==> src/rtl/seg_pkg.sv <==
// -----------------------------------------------------------------------------
// seg_pkg
// Shared constants for the seven-segment display path.
//   SEG_BLANK : all segments and decimal point off.
//   SEG_HEX   : 7-bit {g,f,e,d,c,b,a} codes for hex digits 0..F.
//   SEG_A..SEG_DP : bit positions of each segment in the 8-bit segment bus.
// -----------------------------------------------------------------------------
package seg_pkg;

   localparam int SEG_A  = 0;
   localparam int SEG_B  = 1;
   localparam int SEG_C  = 2;
   localparam int SEG_D  = 3;
   localparam int SEG_E  = 4;
   localparam int SEG_F  = 5;
   localparam int SEG_G  = 6;
   localparam int SEG_DP = 7;

   localparam logic [7:0] SEG_BLANK = 8'h00;

   localparam logic [6:0] SEG_HEX [0:15] = '{
      7'h3F, 7'h06, 7'h5B, 7'h4F, 7'h66, 7'h6D, 7'h7D, 7'h07,
      7'h7F, 7'h6F, 7'h77, 7'h7C, 7'h39, 7'h5E, 7'h79, 7'h71
   };

endpackage

==> src/rtl/hex7seg_decode.sv <==
// -----------------------------------------------------------------------------
// hex7seg_decode
// Combinational hex nibble to seven-segment pattern decoder.
// Ports:
//   nibble : 4-bit hex value to display.
//   segs   : 7-bit active-high {g,f,e,d,c,b,a} pattern.
// -----------------------------------------------------------------------------
module hex7seg_decode
   import seg_pkg::*;
(
   input  logic [3:0] nibble,
   output logic [6:0] segs
);

   assign segs = SEG_HEX[nibble];

endmodule

==> src/rtl/seg_scan_driver.sv <==
// -----------------------------------------------------------------------------
// seg_scan_driver
// Latches an N-nibble hex value on a load strobe and time-multiplexes it onto
// one shared segment bus with a one-hot digit enable. Each digit slot lasts
// SCAN_DIV clocks; the first clock of every slot is blanked to stop ghosting.
//
// Optional build macro: SEG_LEADING_ZERO_BLANK_EN
//   When defined, digits above the most significant nonzero nibble show a
//   blank segment bus (dp included) while their digit enable still pulses.
//   Digit 0 is always shown.
//
// Ports:
//   clk        : system clock, rising edge.
//   rst_n      : asynchronous active-low reset.
//   load       : capture value/dp_in into the shadow registers.
//   value      : hex nibbles, nibble 0 = digit 0.
//   dp_in      : per-digit decimal point request.
//   seg        : registered {dp,g,f,e,d,c,b,a}, active-high.
//   digit_sel  : registered one-hot digit enable, zero during blank.
//   frame_tick : one-cycle pulse coincident with digit 0's blank cycle.
// -----------------------------------------------------------------------------
module seg_scan_driver
   import seg_pkg::*;
#(
   parameter  int NUM_DIGITS = 4,
   parameter  int SCAN_DIV   = 1000,
   localparam int CNT_W      = $clog2(SCAN_DIV)
) (
   input  logic                    clk,
   input  logic                    rst_n,
   input  logic                    load,
   input  logic [4*NUM_DIGITS-1:0] value,
   input  logic [NUM_DIGITS-1:0]   dp_in,
   output logic [7:0]              seg,
   output logic [NUM_DIGITS-1:0]   digit_sel,
   output logic                    frame_tick
);

   localparam int IDX_W = $clog2(NUM_DIGITS);

   logic [4*NUM_DIGITS-1:0] shadow;
   logic [NUM_DIGITS-1:0]   dp_shadow;
   logic [CNT_W-1:0]        cnt;
   logic [IDX_W-1:0]        idx;

   logic [3:0]              nibble;
   logic                    dp_bit;
   logic [6:0]              segs;
   logic                    show;

   logic [7:0]              seg_next;
   logic [NUM_DIGITS-1:0]   sel_next;
   logic                    tick_next;

   // Shadow capture and scan position.
   // NOTE: sequential state uses non-blocking assignments so every register
   // samples pre-edge values regardless of process evaluation order.
   always_ff @(posedge clk or negedge rst_n) begin
      if (!rst_n) begin
         shadow    <= '0;
         dp_shadow <= '0;
         cnt       <= '0;
         idx       <= '0;
      end else begin
         if (load) begin
            shadow    <= value;
            dp_shadow <= dp_in;
         end
         if (cnt == CNT_W'(SCAN_DIV - 1)) begin
            cnt <= '0;
            idx <= (idx == IDX_W'(NUM_DIGITS - 1)) ? '0 : idx + 1'b1;
         end else begin
            cnt <= cnt + 1'b1;
         end
      end
   end

   // Single decoder on the currently selected digit.
   assign nibble = shadow[4*int'(idx) +: 4];
   assign dp_bit = dp_shadow[idx];

   hex7seg_decode u_decode (
      .nibble (nibble),
      .segs   (segs)
   );

`ifdef SEG_LEADING_ZERO_BLANK_EN
   logic [IDX_W-1:0] msd;

   // Highest nonzero nibble; stays 0 for an all-zero value so digit 0 shows.
   // NOTE: every combinational output gets a default before any branch so no
   // path leaves it unassigned and no latch is inferred.
   always_comb begin
      msd = '0;
      for (int i = 1; i < NUM_DIGITS; i++) begin
         if (shadow[4*i +: 4] != 4'h0) msd = IDX_W'(i);
      end
   end

   assign show = (idx <= msd);
`else
   assign show = 1'b1;
`endif

   always_comb begin
      seg_next  = SEG_BLANK;
      sel_next  = '0;
      tick_next = (cnt == '0) && (idx == '0);
      if (cnt != '0) begin
         sel_next = NUM_DIGITS'(1) << idx;
         if (show) seg_next = {dp_bit, segs};
      end
   end

   always_ff @(posedge clk or negedge rst_n) begin
      if (!rst_n) begin
         seg        <= SEG_BLANK;
         digit_sel  <= '0;
         frame_tick <= 1'b0;
      end else begin
         seg        <= seg_next;
         digit_sel  <= sel_next;
         frame_tick <= tick_next;
      end
   end

endmodule

==> config.mk <==
export PLATFORM = ihp-sg13g2
export DESIGN_NAME = seg_scan_driver
export DESIGN_NICKNAME = d
export VERILOG_FILES = /design/src/rtl/seg_pkg.sv /design/src/rtl/hex7seg_decode.sv /design/src/rtl/seg_scan_driver.sv
export SDC_FILE = /design/constraint.sdc
export NUM_CORES = 1
export LEC_CHECK = 0
export ABC_AREA = 0
export CORE_MARGIN = 20
export CORE_UTILIZATION = 50
export CTS_BUF_LIST = sg13g2_buf_8
export DETAILED_ROUTE_END_ITERATION = 6
export DONT_BUFFER_PORTS = 1
export PLACE_DENSITY_LB_ADDON = 0.12
export SYNTH_ARGS = -nofsm -noshare
export SYNTH_HDL_FRONTEND = slang
export SYNTH_SLANG_ARGS = --single-unit
==> constraint.sdc <==
create_clock -name clk -period 1.2 [get_ports clk]
set_input_delay 0.24 -clock clk [delete_from_list [all_inputs] [get_ports clk]]
set_output_delay 0.24 -clock clk [all_outputs]
set_load 0.05 [all_outputs]
==> results_dict.tcl, run 1 <==
set metrics [dict create \
    grt_max_degree 46 \
    antenna_left 0 \
    nFillCells 384 \
    areaGrowthSynthToFinish_pct 4.63 \
    synth_area_sq_um 3840 \
    placeableCoreArea_sq_um 7260 \
    grt_first_pass_wirelength_mm 8.58 \
    synth_sequential_area_ratio_pct 57.4 \
    grt_pass1_vias 1274 \
    crit_buf_inv 0 \
    grt.overflow.total 0 \
    critPathLaunchType "flip-flop" \
    avgSynthCellArea_sq_um 23.0 \
    fin_area_sq_um 4020 \
    outcome "completed" \
    rsz0062_at_grt "no" \
    synth_top_area_share_pct 57.4 \
    ir_drop_uv 3990 \
    synthFlopType "dfrbpq_1" \
    yosys-top-cells-area "dfrbpq_1 57%, mux2_1 12%, mux4_1 5.9%" \
    gp_congestion 0.513 \
    synth.top_cells.by_count "45 x dfrbpq_1, 25 x mux2_1, 9 x nor2_1, 9 x o21ai_1, 8 x inv_1" \
    yosysUniqueCellTypes 29 \
    drive_above_1_share_pct 7.57 \
    setup_viol 0 \
    nWellTaps 0 \
    ctsHoldBuffers 0 \
    hpwl_mm 4.00 \
    crit_chain "mux4_1 -> xnor2_1 -> mux2_1 -> a221oi_1" \
    drv_cap 0 \
    setup_tns_ps 0 \
    tightest_slew_ps 236 \
    ys_seq_elements 45 \
    crit_path_max_fanout 8 \
    chipHeight_um 128 \
    fin_crit_ps 1100 \
    vias_per_cell 6.54 \
    hold_path.class "in -> async" \
    die_area_sq_um 16300 \
    post-route-period-util_pct 91.3 \
    top_level_ports 36 \
    worstPathRequired_ps 1230 \
    port_buffers 0 \
    clk_pin_slew_ps 30 \
    fanout_violations 0 \
    cts.root.buffer_cell "buf_8" \
    clock_sinks 45 \
    detailedRoute.firstIterationViolations 35 \
    finalClockSkew_ps 5.02 \
    cp-end-kind "flip-flop" \
    track_usage_pct 4.91 \
    cts_tree "built" \
    p_total_mw 3.29 \
    vias 1210 \
    power_leakage_nw 226 \
    syn_inst 167 \
    worst_ep_arrival_time_ps 1120 \
    routed_wl_mm 5.50 \
    max_clock_freq_mhz 913 \
    hold_viol 0 \
    start_util_pct 52.9 \
    drc_errors 0 \
    syn_nets 190 \
    cp_top_family "multiplexers" \
    antennaDiodeCount 0 \
    slew_headroom_pct 90.6 \
    critPathKind "reg -> reg" \
    powerDensity_nw_per_um2 819 \
    cts_buffers 9 \
    yosys.area.top_type "dfrbpq_1" \
    antenna_found_initial 0 \
    critical_path.slowest_cell "mux4_1" \
    fin_nets 207 \
    yosys_warnings 1 \
    clock_latency_ps 170 \
    clock_path_buffers 2 \
    fp-row-count 22 \
    cts_max_level 3 \
    cpPeakStageDelay_ps 350 \
    first_pass_iters 4 \
    dpl_cell_area_sq_um 3740 \
    synth_most_common_cell "dfrbpq_1" \
    drv_slew 0 \
    die_x_um 128 \
    avgRoutedWirePerCell_um 29.7 \
]
==> worst paths after layout <==
path / start / endpoint / slack, ps / cells past startpoint
min reg2reg: cnt[1]$_DFF_PN0_ / cnt[1]$_DFF_PN0_ / 300 / 1
min: rst_n / shadow[2]$_DFFE_PN0P_ / 170 / 0
max: idx[1]$_DFFE_PN0P_ / seg[0]$_DFF_PN0_ / 100 / 4
max reg2reg: idx[1]$_DFFE_PN0P_ / seg[0]$_DFF_PN0_ / 100 / 4
min in group clk: value[6] / shadow[6]$_DFFE_PN0P_ / 200 / 1
max in group asynchronous: rst_n / seg[1]$_DFF_PN0_ / 1000 / 0
==> worst register-to-register path, stage delays in order, from the launching register on <==
cell,delay [ps]
dfrbpq_2,230
mux4_1,350
xnor2_1,140
mux2_1,130
a221oi_1,110
==> sequential cells by signal, summed over array words and instances (netlist names) <==
register	count
dp_shadow	4
shadow	16
digit_sel	4
idx	2
cnt	10
seg	8
frame_tick	1
==> per-stage QoR <==
stage	hold slack, ps	worst slack (ps)	utilization, %	cells
global placement	294	89.8	51.4	166
global route	161	38.0	55.3	185
finish	167	105	55.3	185
floorplan	278	121	-	167
detailed placement	297	45.5	51.4	166
CTS	175	34.4	54.6	178
==> layout make-up <==
cell class | count | area (sq um) | share of cell area (%)
repair buffers | 15 | 112 | 2.80
clock inverters | 3 | 16.3 | 0.406
clock buffers | 9 | 212 | 5.28
inverters | 8 | 43.5 | 1.08
flip-flops and latches | 45 | 2210 | 54.9
multi-input cells | 105 | 1430 | 35.5
==> routing by layer <==
metal   wire [um]  part of all wire, %  track usage, %
Metal5          0                    0               0
Metal4         56                  1.0               0
Metal3       2520                   46            8.13
Metal2       2920                   53            12.0
==> cells by family after synthesis <==
| group | Yosys count | synth area share, % |
|---|---|---|
| simple gates | 49 | 11.7 |
| flops | 45 | 57.4 |
| mux | 31 | 17.8 |
| compound gates | 17 | 4.67 |
| buf+inv | 17 | 5.48 |
| xor+xnor | 8 | 3.02 |
==> cells in the final DEF, fill, tap and decap left out, drive strengths merged <==
cell    instances
a221oi          4
and3            3
dfrbpq         45
buf            24
nor3            7
inv            11
nand2           5
and4            1
mux4            6
a21o            1
xor2            1
nor4            3
nand3           3
nand4           2
a21oi           3
or2             1
and2            6
nor2           10
nor2b           6
o21ai           9
xnor2           7
or3             1
mux2           25
nand2b          1
==> report_power, final <==
| part | total (mW) | switching [mW] | internal (mW) |
|---|---|---|---|
| Sequential | 2.21 | 0.0999 | 2.11 |
| Clock | 0.919 | 0.361 | 0.558 |
| Combinational | 0.165 | 0.0606 | 0.105 |
| Total | 3.29 | 0.521 | 2.77 |
==> timing repair <==
action	4_1_cts	5_1_grt
setup buffers	0	7
gates resized for setup	0	2
setup endpoints to repair	0	5
No activity file was read; power rests on OpenSTA's default activity.
==> inputs of run 2 (changes only) <==
--- a/config.mk
+++ b/config.mk
@@ -8,7 +8,6 @@
 export ABC_AREA = 0
 export CORE_MARGIN = 20
 export CORE_UTILIZATION = 50
-export CTS_BUF_LIST = sg13g2_buf_8
 export DETAILED_ROUTE_END_ITERATION = 6
 export DONT_BUFFER_PORTS = 1
 export PLACE_DENSITY_LB_ADDON = 0.12
==> results_dict.tcl, run 2 (synthesis results as in run 1) <==
set metrics [dict create \
    setup_viol 0 \
    worst_ep_arrival_time_ps 1200 \
    top_register "shadow" \
    ctsHoldBuffers 0 \
    cp-end-kind "flip-flop" \
    slew_headroom_pct 90.9 \
    p_int_mw 2.49 \
    tightest_slew_ps 228 \
    nFillCells 391 \
    finalClockSkew_ps 7.82 \
    fin_area_sq_um 3940 \
    drc_errors 0 \
    rsz0062_at_grt "no" \
    fanout_violations 0 \
    clock_latency_ps 230 \
    antenna_left 0 \
    vias 1211 \
    chipHeight_um 128 \
    max_clock_freq_mhz 900 \
    critPathKind "reg -> reg" \
    ir_drop_uv 4170 \
    post-route-period-util_pct 92.6 \
    grt_pass1_vias 1280 \
    clock_path_buffers 2 \
    detailedRoute.firstIterationViolations 43 \
    layout_common_cells "43 x dfrbpq_1, 25 x mux2_1, 13 x buf_1, 11 x inv_1" \
    p_sw_share_pct 16.1 \
    port_buffers 0 \
    post-place-ws_ps 45.5 \
    grt_max_degree 46 \
    crit_chain "mux4_1 -> xnor2_1 -> mux2_1 -> a221oi_1" \
    drv_cap 0 \
    critPathLaunchType "flip-flop" \
    crit_buf_inv 0 \
    cp.depth 4 \
    grt.overflow.total 0 \
    cpPeakStageDelay_ps 350 \
    vias_per_cell 6.55 \
    cts_tree "built" \
    drive_above_1_share_pct 7.57 \
    fin_crit_ps 1110 \
    cp_top_family "multiplexers" \
    powerDensity_nw_per_um2 753 \
    areaGrowthSynthToFinish_pct 2.50 \
    die_area_sq_um 16300 \
    combPwrFrac_pct 5.6 \
    cts.root.buffer_cell "buf_4" \
    setup_tns_ps 0 \
    power_leakage_nw 227 \
    placeableCoreArea_sq_um 7260 \
    critical_path.slowest_cell "mux4_1" \
    avgRoutedWirePerCell_um 29.6 \
    layout_setup_ws_ps 88.8 \
    fin_nets 207 \
    hold_viol 0 \
    hold_path.class "in -> async" \
    seq_power_share_pct 74.2 \
    antennaDiodeCount 0 \
    ff2ff_path_depth 4 \
    first_pass_iters 4 \
    cts_max_level 3 \
    crit_path_max_fanout 8 \
    dpl_cell_area_sq_um 3740 \
    routed_wl_mm 5.48 \
    worstPathRequired_ps 1290 \
    outcome "completed" \
    start_util_pct 52.9 \
    drv_slew 0 \
    largest_reg_flops 16 \
    clk_pin_slew_ps 40 \
    clock_sinks 45 \
    antenna_found_initial 0 \
    cts_buffers 9 \
    nWellTaps 0 \
    hpwl_mm 4.00 \
    top_level_ports 36 \
    gp_congestion 0.513 \
    grt_first_pass_wirelength_mm 8.50 \
    track_usage_pct 4.89 \
    fp-row-count 22 \
    clkPwrFrac_pct 20.2 \
    die_x_um 128 \
    power_switching_mw 0.477 \
    largestRegisters "shadow x16, cnt x10, seg x8" \
    mostFrequentLayoutCell "dfrbpq_1" \
]
[run 2: cell types whose count changed in the layout (fill, tap and decap cells not counted)]
cell / previous run / this run
buf_4: 0 / 9
buf_8: 9 / 0
[run 2: layout make-up]
type | instances | area (sq um) | share of cell area, %
clock inverter | 3 | 16.3 | 0.415
multi-input combinational | 105 | 1430 | 36.3
sequential | 45 | 2210 | 56.1
timing repair buffer | 15 | 112 | 2.86
clock buffer | 9 | 131 | 3.32
inverter | 8 | 43.5 | 1.11
[run 2: final timing paths]
kind,slack [ps],start,end
worst max register to register,90,idx[1]$_DFFE_PN0P_,seg[0]$_DFF_PN0_
max in group asynchronous,1060,rst_n,seg[1]$_DFF_PN0_
worst min register to register,310,cnt[1]$_DFF_PN0_,cnt[1]$_DFF_PN0_
worst min-delay path,110,rst_n,dp_shadow[3]$_DFFE_PN0P_
worst max-delay path,90,idx[1]$_DFFE_PN0P_,seg[0]$_DFF_PN0_
min in group clk,140,dp_in[3],dp_shadow[3]$_DFFE_PN0P_
[run 2: layer usage]
| layer | vias up | global-route usage (%) | wire length [um] |
|---|---|---|---|
| Metal5 | - | 0 | 0 |
| Metal4 | 0 | 0 | 111 |
| Metal3 | 12 | 7.89 | 2510 |
| Metal2 | 531 | 12.2 | 2860 |
| Metal1 | 668 | - | - |
[run 2: repair_timing]
item,CTS,global route
endpoints found under the hold margin,0,0
setup buffers,0,7
setup endpoints to repair,0,5
resized for setup,0,2
[run 2: metrics by stage]
stage                     utilization (%)  cells  power [mW]  hold WS, ps
after floorplan                         -    167        2.36          278
after global placement               51.4    166        2.37          294
after detailed placement             51.4    166        2.38          297
after CTS                            53.5    178        2.97          119
after global routing                 54.2    185        3.05         95.1
final                                54.2    185        2.97          112
[run 2: power groups by stage]
stage / clock network [mW] / logic, mW / registers (mW)
6_report: 0.599 / 0.166 / 2.20
3_5_place_dp: 0 / 0.153 / 2.23
5_1_grt: 0.668 / 0.179 / 2.21
2_1_floorplan: 0 / 0.150 / 2.21
4_1_cts: 0.612 / 0.154 / 2.21
3_3_place_gp: 0 / 0.147 / 2.23
==> inputs of run 3 (changes only) <==
--- a/config.mk
+++ b/config.mk
@@ -7,10 +7,11 @@
 export LEC_CHECK = 0
 export ABC_AREA = 0
 export CORE_MARGIN = 20
-export CORE_UTILIZATION = 50
+export CORE_UTILIZATION = 60
 export DETAILED_ROUTE_END_ITERATION = 6
 export DONT_BUFFER_PORTS = 1
 export PLACE_DENSITY_LB_ADDON = 0.12
 export SYNTH_ARGS = -nofsm -noshare
 export SYNTH_HDL_FRONTEND = slang
+export SYNTH_HIERARCHICAL = 1
 export SYNTH_SLANG_ARGS = --single-unit
==> results_dict.tcl, run 3 <==
set metrics [dict create \
    outcome "completed" \
    grt.overflow.total 0 \
    fin_crit_ps 1120 \
    die_area_sq_um 14300 \
    vias_per_cell 6.93 \
    synthFlopType "dfrbpq_1" \
    avgRoutedWirePerCell_um 29.1 \
    tightest_slew_ps 230 \
    mostFrequentLayoutCell "dfrbpq_1" \
    cts.root.buffer_cell "buf_4" \
    worstPathRequired_ps 1310 \
    cp-end-kind "flip-flop" \
    cts_tree "built" \
    rr_endpoint "seg[3]$_DFF_PN0_" \
    ctsHoldBuffers 0 \
    hold_viol 0 \
    crit_chain "mux4_1 -> buf_2 -> inv_1 -> nor4_1 -> a221oi_1 -> and2_1" \
    clock_path_buffers 2 \
    syn_nets 190 \
    clock_latency_ps 220 \
    ys_seq_elements 45 \
    p_total_mw 2.96 \
    cts_buffers 9 \
    worst_ep_arrival_time_ps 1230 \
    post-route-period-util_pct 93.6 \
    slew_headroom_pct 90.8 \
    critPathKind "reg -> reg" \
    fanout_violations 0 \
    hpwl_mm 3.78 \
    ff2ff_setup_slack_ps 80 \
    setup_viol 0 \
    yosys_warnings 4 \
    avgSynthCellArea_sq_um 22.6 \
    crit_path_max_fanout 7 \
    antenna_left 0 \
    grt_pass1_vias 1322 \
    synth.top_cells.by_count "45 x dfrbpq_1, 20 x mux2_1, 12 x and2_1, 8 x o21ai_1" \
    drv_cap 0 \
    nWellTaps 0 \
    power_leakage_nw 156 \
    fp-row-count 20 \
    layout_common_cells "44 x dfrbpq_1, 20 x mux2_1, 12 x and2_1, 10 x buf_4, 9 x buf_1" \
    yosysUniqueCellTypes 29 \
    powerDensity_nw_per_um2 766 \
    synth_area_sq_um 3780 \
    chipHeight_um 119 \
    largestRegisters "shadow x16, cnt x10, seg x8" \
    finalClockSkew_ps 4.21 \
    start_util_pct 63.2 \
    track_usage_pct 5.51 \
    setup_tns_ps 0 \
    yosys-top-cells-area "dfrbpq_1 58%, mux2_1 9.6%, mux4_1 5.0%" \
    vias 1255 \
    cts_max_level 3 \
    antennaDiodeCount 0 \
    crit_buf_inv 2 \
    reg2reg_from "idx[1]$_DFFE_PN0P_" \
    ff2ff_path_depth 6 \
    clk_pin_slew_ps 40 \
    placeableCoreArea_sq_um 5990 \
    syn_inst 167 \
    drive_above_1_share_pct 8.84 \
    critPathLaunchType "flip-flop" \
    antenna_found_initial 0 \
    port_buffers 0 \
    detailedRoute.firstIterationViolations 82 \
    synth_top_area_share_pct 58.3 \
    hold_slack_ps 114 \
    cpPeakStageDelay_ps 330 \
    fin_util_pct 64.6 \
    drv_slew 0 \
    top_register "shadow" \
    areaGrowthSynthToFinish_pct 2.35 \
    top_level_ports 36 \
    critical_path.slowest_cell "mux4_1" \
    grt_first_pass_wirelength_mm 8.40 \
    gp_congestion 0.530 \
    first_pass_iters 4 \
    synth_sequential_area_ratio_pct 58.3 \
    ir_drop_uv 5710 \
    routed_wl_mm 5.28 \
    synth_most_common_cell "dfrbpq_1" \
    clock_sinks 45 \
    yosys.area.top_type "dfrbpq_1" \
    max_clock_freq_mhz 890 \
    cp_top_family "multiplexers" \
    grt_max_degree 46 \
    largest_reg_flops 16 \
    hold_path.class "in -> async" \
    fin_nets 203 \
    drc_errors 0 \
    die_x_um 119 \
]
==> run 3: cell types whose count changed in the layout (fill, tap and decap cells not counted), moves of 2 or more <==
cell / change
nand2b_1: +5
xnor2_1: -2
and2_1: +6
a21o_1: +2
inv_1: -3
mux2_1: -5
buf_1: -4
a22oi_1: +3
nor2b_1: -3
nor2_1: -4
==> run 3: kinds of logic (layout without fill, tap and decap cells) <==
group | after synthesis | after routing | synth area share, %
xor+xnor | 7 | 7 | 2.69
buf+inv | 15 | 29 | 4.89
mux | 25 | 25 | 14.6
compound gates | 21 | 21 | 5.90
simple gates | 54 | 54 | 13.6
flops | 45 | 45 | 58.3
==> run 3: how the worst max path moves through the flow <==
stage	to	start	slack, ps	depth (start not counted)
after floorplan	seg[1]$_DFF_PN0_	idx[1]$_DFFE_PN0P_	30	7
after detailed placement	seg[1]$_DFF_PN0_	idx[1]$_DFFE_PN0P_	-50	6
final	seg[3]$_DFF_PN0_	idx[1]$_DFFE_PN0P_	80	6
after global routing	seg[1]$_DFF_PN0_	idx[1]$_DFFE_PN0P_	-4	5
after global placement	seg[0]$_DFF_PN0_	idx[1]$_DFFE_PN0P_	20	6
after CTS	seg[3]$_DFF_PN0_	idx[1]$_DFFE_PN0P_	40	5
==> run 3: per-stage QoR <==
stage,area [sq um],setup slack [ps],cells
floorplan,3800,25.3,167
global placement,3670,16.4,164
detailed placement,3670,-46.0,164
CTS,3840,36.6,178
global route,3870,-3.53,181
finish,3870,76.8,181
==> run 3: where the power goes <==
group	internal, mW	switching, mW	total [mW]
registers	2.10	0.100	2.20
logic	0.106	0.0630	0.169
clock network	0.283	0.309	0.592
==> run 3: area by class of cell <==
| type | instances | area [sq um] |
|---|---|---|
| Sequential cell | 45 | 2210 |
| Fill cell | 275 | 2120 |
| Multi-Input combinational cell | 107 | 1390 |
| Clock buffer | 9 | 131 |
| Timing Repair Buffer | 12 | 98.0 |
| Inverter | 5 | 27.2 |
| Clock inverter | 3 | 16.3 |
==> run 3: repair_timing <==
| item | 4_1_cts | 5_1_grt |
|---|---|---|
| gates resized for setup | 1 | 2 |
| endpoints found under the setup margin | 7 | 4 |
| endpoints found under the hold margin | 0 | 0 |
| setup buffers | 2 | 3 |
| gates cloned | 0 | 0 |
==> run 3: worst register-to-register path, stage delays in order (launching register included) <==
cell and delay [ps]:
dfrbpq_2 260, mux4_1 330, buf_2 120, inv_1 60, nor4_1 50, a221oi_1 90, and2_1 110
==> run 3: layer usage <==
metal | wire length, um | up-vias | part of all wire (%) | global-route usage [%]
Metal4 | 173 | 0 | 3.3 | 0
Metal2 | 2580 | 553 | 49 | 13.5
Metal5 | 0 | - | 0 | 0
Metal3 | 2520 | 42 | 48 | 9.06
Metal1 | - | 660 | - | -
